$ cat src/rtl/id_ex_operand_stage_if.sv
// ID-to-EX operand bus: ID-side instruction/control inputs and the registered EX-side operand fields.
// The master drives the ID side and consumes EX; the slave (the stage itself) does the reverse.
interface id_ex_operand_stage_if #(
    parameter int STALL_CNT_W = 16
);
    logic [31:0]            instr_in;
    logic [31:0]            pc_in;
    logic                   valid_in;
    logic                   stall;
    logic                   flush;
    logic [2:0]             Si;
    logic [11:0]            imm12_I;
    logic [11:0]            imm12_S;
    logic [19:0]            imm20;
    logic [31:0]            PC;
    logic                   valid_out;
    logic                   illegal;
    logic [STALL_CNT_W-1:0] stall_cycles;

    modport master (
        output instr_in, pc_in, valid_in, stall, flush,
        input  Si, imm12_I, imm12_S, imm20, PC, valid_out, illegal, stall_cycles
    );

    modport slave (
        input  instr_in, pc_in, valid_in, stall, flush,
        output Si, imm12_I, imm12_S, imm20, PC, valid_out, illegal, stall_cycles
    );
endinterface

$ cat src/rtl/id_ex_operand_stage.sv
// ID->EX register stage: decodes the second-operand select and raw immediates and registers them into EX.
// Supports stall (hold), flush (bubble) and a saturating stall-cycle counter.
module id_ex_operand_stage #(
    parameter int STALL_CNT_W = 16
) (
    input logic                  clk,
    input logic                  reset,
    id_ex_operand_stage_if.slave bus
);
    localparam logic [2:0] SI_PB   = 3'b000;
    localparam logic [2:0] SI_IMMI = 3'b001;
    localparam logic [2:0] SI_IMMS = 3'b010;
    localparam logic [2:0] SI_IMM20 = 3'b011;
    localparam logic [2:0] SI_PC   = 3'b100;

    localparam logic [STALL_CNT_W-1:0] CNT_MAX = {STALL_CNT_W{1'b1}};
    localparam logic [STALL_CNT_W-1:0] CNT_ONE = {{(STALL_CNT_W-1){1'b0}}, 1'b1};

    logic [6:0] opcode;
    logic [2:0] si_dec;
    logic       unknown_op;

    assign opcode = bus.instr_in[6:0];

    always_comb begin
        si_dec     = SI_PB;
        unknown_op = 1'b0;
        case (opcode)
            7'b0110011, 7'b1100011:             si_dec = SI_PB;
            7'b0010011, 7'b0000011, 7'b1100111: si_dec = SI_IMMI;
            7'b0100011:                         si_dec = SI_IMMS;
            7'b0110111:                         si_dec = SI_IMM20;
            7'b0010111, 7'b1101111:             si_dec = SI_PC;
            default:                            unknown_op = 1'b1;
        endcase
    end

    always_ff @(posedge clk) begin
        if (reset) begin
            bus.Si           <= '0;
            bus.imm12_I      <= '0;
            bus.imm12_S      <= '0;
            bus.imm20        <= '0;
            bus.PC           <= '0;
            bus.valid_out    <= 1'b0;
            bus.illegal      <= 1'b0;
            bus.stall_cycles <= '0;
        end else if (bus.flush || (!bus.stall && !bus.valid_in)) begin
            // Flush and an empty ID slot both load a bubble; the stall counter is untouched.
            bus.Si        <= '0;
            bus.imm12_I   <= '0;
            bus.imm12_S   <= '0;
            bus.imm20     <= '0;
            bus.PC        <= '0;
            bus.valid_out <= 1'b0;
            bus.illegal   <= 1'b0;
        end else if (bus.stall) begin
            if (bus.stall_cycles != CNT_MAX) begin
                bus.stall_cycles <= bus.stall_cycles + CNT_ONE;
            end
        end else begin
            bus.Si        <= si_dec;
            bus.imm12_I   <= bus.instr_in[31:20];
            bus.imm12_S   <= {bus.instr_in[31:25], bus.instr_in[11:7]};
            bus.imm20     <= bus.instr_in[31:12];
            bus.PC        <= bus.pc_in;
            bus.valid_out <= 1'b1;
            bus.illegal   <= unknown_op;
        end
    end
endmodule

$ cat src/flat_wrapper.sv
// flat-port wrapper written by rule: the top's interface ports become plain ports
module id_ex_operand_stage_flat 
#(
    parameter int STALL_CNT_W = 16
)
  (clk, reset, bus_instr_in, bus_pc_in, bus_valid_in, bus_stall, bus_flush, bus_Si, bus_imm12_I, bus_imm12_S, bus_imm20, bus_PC, bus_valid_out, bus_illegal, bus_stall_cycles);
  id_ex_operand_stage_if #(.STALL_CNT_W(STALL_CNT_W)) bus_i ();
  input logic clk;
  input logic reset;
  input wire logic [$bits(bus_i.instr_in)-1:0] bus_instr_in;
  input wire logic [$bits(bus_i.pc_in)-1:0] bus_pc_in;
  input wire logic [$bits(bus_i.valid_in)-1:0] bus_valid_in;
  input wire logic [$bits(bus_i.stall)-1:0] bus_stall;
  input wire logic [$bits(bus_i.flush)-1:0] bus_flush;
  output wire logic [$bits(bus_i.Si)-1:0] bus_Si;
  output wire logic [$bits(bus_i.imm12_I)-1:0] bus_imm12_I;
  output wire logic [$bits(bus_i.imm12_S)-1:0] bus_imm12_S;
  output wire logic [$bits(bus_i.imm20)-1:0] bus_imm20;
  output wire logic [$bits(bus_i.PC)-1:0] bus_PC;
  output wire logic [$bits(bus_i.valid_out)-1:0] bus_valid_out;
  output wire logic [$bits(bus_i.illegal)-1:0] bus_illegal;
  output wire logic [$bits(bus_i.stall_cycles)-1:0] bus_stall_cycles;
  assign bus_i.instr_in = bus_instr_in;
  assign bus_i.pc_in = bus_pc_in;
  assign bus_i.valid_in = bus_valid_in;
  assign bus_i.stall = bus_stall;
  assign bus_i.flush = bus_flush;
  assign bus_Si = bus_i.Si;
  assign bus_imm12_I = bus_i.imm12_I;
  assign bus_imm12_S = bus_i.imm12_S;
  assign bus_imm20 = bus_i.imm20;
  assign bus_PC = bus_i.PC;
  assign bus_valid_out = bus_i.valid_out;
  assign bus_illegal = bus_i.illegal;
  assign bus_stall_cycles = bus_i.stall_cycles;
  id_ex_operand_stage #(.STALL_CNT_W(STALL_CNT_W)) u_core (.clk(clk), .reset(reset), .bus(bus_i));
endmodule
$ cat config.mk
export PLATFORM = ihp-sg13g2
export DESIGN_NAME = id_ex_operand_stage_flat
export DESIGN_NICKNAME = d
export VERILOG_FILES = /design/src/rtl/id_ex_operand_stage_if.sv /design/src/rtl/id_ex_operand_stage.sv /design/src/flat_wrapper.sv
export SDC_FILE = /design/constraint.sdc
export NUM_CORES = 1
export LEC_CHECK = 0
export ABC_AREA = 1
export BUFFER_PORTS_ARGS = -buffer_cell sg13g2_buf_2
export CAP_MARGIN = 30
export CELL_PAD_IN_SITES_DETAIL_PLACEMENT = 1
export CELL_PAD_IN_SITES_GLOBAL_PLACEMENT = 2
export CORE_MARGIN = 22
export CORE_UTILIZATION = 33
export CTS_CLUSTER_DIAMETER = 50
export CTS_CLUSTER_SIZE = 8
export DETAILED_ROUTE_END_ITERATION = 10
export GPL_TIMING_DRIVEN = 0
export PLACE_DENSITY_LB_ADDON = 0.1
export SLEW_MARGIN = 10
export SYNTH_ARGS = -nofsm -noshare
export SYNTH_HDL_FRONTEND = slang
export SYNTH_SLANG_ARGS = --single-unit
$ cat constraint.sdc
create_clock -name clk -period 2.5 [get_ports clk]
set_clock_uncertainty 0.1 [all_clocks]
set_input_delay 0.5 -clock clk [delete_from_list [all_inputs] [get_ports clk]]
set_output_delay 0.5 -clock clk [all_outputs]
set_load 0.01 [all_outputs]
==> metrics <==
status complete, but fails checks; failing checks max-fanout violations; final period utilization 87.88%; Yosys top cell by area dfrbpq_1; final-stage net count 785; CTS Buf Count 17; max-fanout violation count 1; commonest non-fill, non-tap cell in the layout buf_2; core region area 20,010 µm²; Die Ht 187.4 µm; first-pass GRT wire length 27,900 µm; vias post-DR 3,404; Final Hold Fails 0; VDD IR-drop max 5.329 mV; CP Max Fanout 8; FF/Latch Area 3821 µm²; Pleak 625.4 nW; die area 35,100 µm²; Area Growth Syn to Fin 44.19%; post-layout min period 2.197 ns; H-tree levels 4; cell with the largest stage delay on the worst path nand4_1; Hold Slack 0.1987 ns; RSZ-0062 raised after global routing no; Worst-Skew Late Latency 0.29 ns; Cell Area, Synth 6782 µm²; Synth area leaders dfrbpq_1, nand2_1, a21oi_1; min-delay worst type reg -> reg; slew margin rel. 88.18%; synth warn 1; ant diodes 0; fillers 1,448; Setup TNS 0 ns; Cell variety after synth 26; initial antenna violation count 0; DPL Wire Length 15,160 µm; port buffer count 164; via-per-instance ratio 4.754; DR DRC count 0; CTS tree done; num rows 37; maxcap violations 0; most used cell, CP nor3_2; Routed WL 18,310 µm; clock sink total 78; area share of the largest cell type after synthesis 56.34%; 1st-pass router iterations 4; share of layout cells above drive strength 1 30.17%; hold_buf cts 0; cell chosen for the clock root buf_8; DR iter-0 viols 136; Peak Freq 0.4552 GHz; die width 187.4 µm; commonest non-fill, non-tap cells in the layout buf_2, nand2_1, dfrbpq_1, tiehi, a21oi_1; Critical Path Start Type flop; Final Max Slew Viols 0; GRT overflow 0; Worst Path Arrival 2.27 ns; CP endpoint kind flop; Routed Antenna Nets 0; cells along the critical path nand2_2 > nor3_2 > nand4_1 > nor3_2 > nand4_1 > buf_2 > nor3_2 > nand3_1 > buf_4 > nand2_2 > inv_8 > buf_1 > nor2_2 > nor2_2; # IOs 166; Seq/Total Area, Yosys 56.34%; worst-margin pin slew 0.2965 ns; Resized Gates After CTS 0; Crit Path Category reg -> reg; Multi-input gate area 2488 µm²; GPL Wtd Cong 0.5609; Initial Util 33.90%; DR WL/cell 25.57 µm; final core occ 48.88%; Yosys reg bits 78; Cells after Synth 430; CTS max path bufs 2; Power Dens Cells 340.1 nW/µm²; Largest stage delay, worst path 0.28 ns; Tap Cells 0; Crit path required time 2.58 ns; Setup Viol. Count Final 0; pin count of the biggest net entering global routing 17; vias in the first global route 3,831; GRT Util Overall 7.146%; clock transition at the registers of the reported paths 0.03 ns; Syn Area/Cell 15.77 µm²
[worst paths after layout]
path | startpoint | end | slack, ns | cells past startpoint
worst max-delay path | u_core.bus.stall_cycles[0] | u_core.bus.stall_cycles[5] | 0.30 | 14
worst max register to register | u_core.bus.stall_cycles[0] | u_core.bus.stall_cycles[5] | 0.30 | 14
worst min-delay path | u_core.bus.imm20[3] | u_core.bus.imm20[3] | 0.20 | 2
worst min register to register | u_core.bus.imm20[3] | u_core.bus.imm20[3] | 0.20 | 2
[cell usage after synthesis (all sizes together)]
master,count
a21oi,68
and2,2
and3,1
buf,42
dfrbpq,78
inv,21
nand2,137
nand2b,2
nand3,18
nand4,2
nor2,30
nor2b,1
nor3,7
nor4,2
o21ai,8
tiehi,1
xnor2,9
xor2,1
[where the power goes]
group	total, W	switching [W]	internal [W]
logic	0.000206	0.000119	0.0000866
registers	0.00175	0.0000159	0.00173
clock network	0.00137	0.000413	0.000958
total	0.00333	0.000548	0.00278
[routing by layer]
layer,GRT usage (%),up-vias,wire [µm]
Metal5,0,-,0
Metal3,10.78,16,7765
Metal1,-,1929,-
Metal2,18.68,1459,10460
Metal4,0.05037,0,88
[metrics by stage]
| stage | setup slack, ns | cells | total power, W | instance area [µm²] |
|---|---|---|---|---|
| floorplan | 0.7689 | 507 | 0.001861 | 7341 |
| global placement | 0.4892 | 671 | 0.001957 | 8829 |
| detailed placement | 0.2499 | 695 | 0.001973 | 9003 |
| CTS | 0.2279 | 714 | 0.003361 | 9763 |
| global route | 0.07114 | 716 | 0.003430 | 9780 |
| finish | 0.3029 | 716 | 0.003327 | 9780 |
[cell type report]
class / count / area share, %
inverters: 21 / 1.317
flip-flops and latches: 78 / 39.07
tie cells: 78 / 5.788
clock inverters: 2 / 0.1113
repair buffers: 190 / 17.16
plain buffers: 42 / 3.451
multi-input cells: 288 / 25.44
clock buffers: 17 / 7.662
[repair_timing]
item | in CTS | in global routing
endpoints found under the setup margin | 0 | 7
endpoints found under the hold margin | 0 | 0
setup buffers | 0 | 2
[critical path: cells and delay by family, from the launching register on]
| family | cells | cell delay (ns) |
|---|---|---|
| buffers and inverters | 4 | 0.46 |
| DFF | 1 | 0.24 |
| and+or+nand+nor | 10 | 1.27 |
[flip-flops by register name (all words and copies together) (netlist names)]
signal,cells
u_core.bus.PC,32
u_core.bus.Si,3
u_core.bus.illegal,1
u_core.bus.imm12_S,5
u_core.bus.imm20,20
u_core.bus.stall_cycles,16
u_core.bus.valid_out,1
[cells by family after synthesis]
logic type | count (synthesis) | share of synthesized area (%)
xor gates and xnor gates | 10 | 2.140
other | 1 | 0.1070
DFF | 78 | 56.34
AOI/OAI and AO/OA | 76 | 10.17
and+or+nand+nor | 202 | 24.37
buffers and inverters | 63 | 6.875
(Power assumes the default switching activity.)
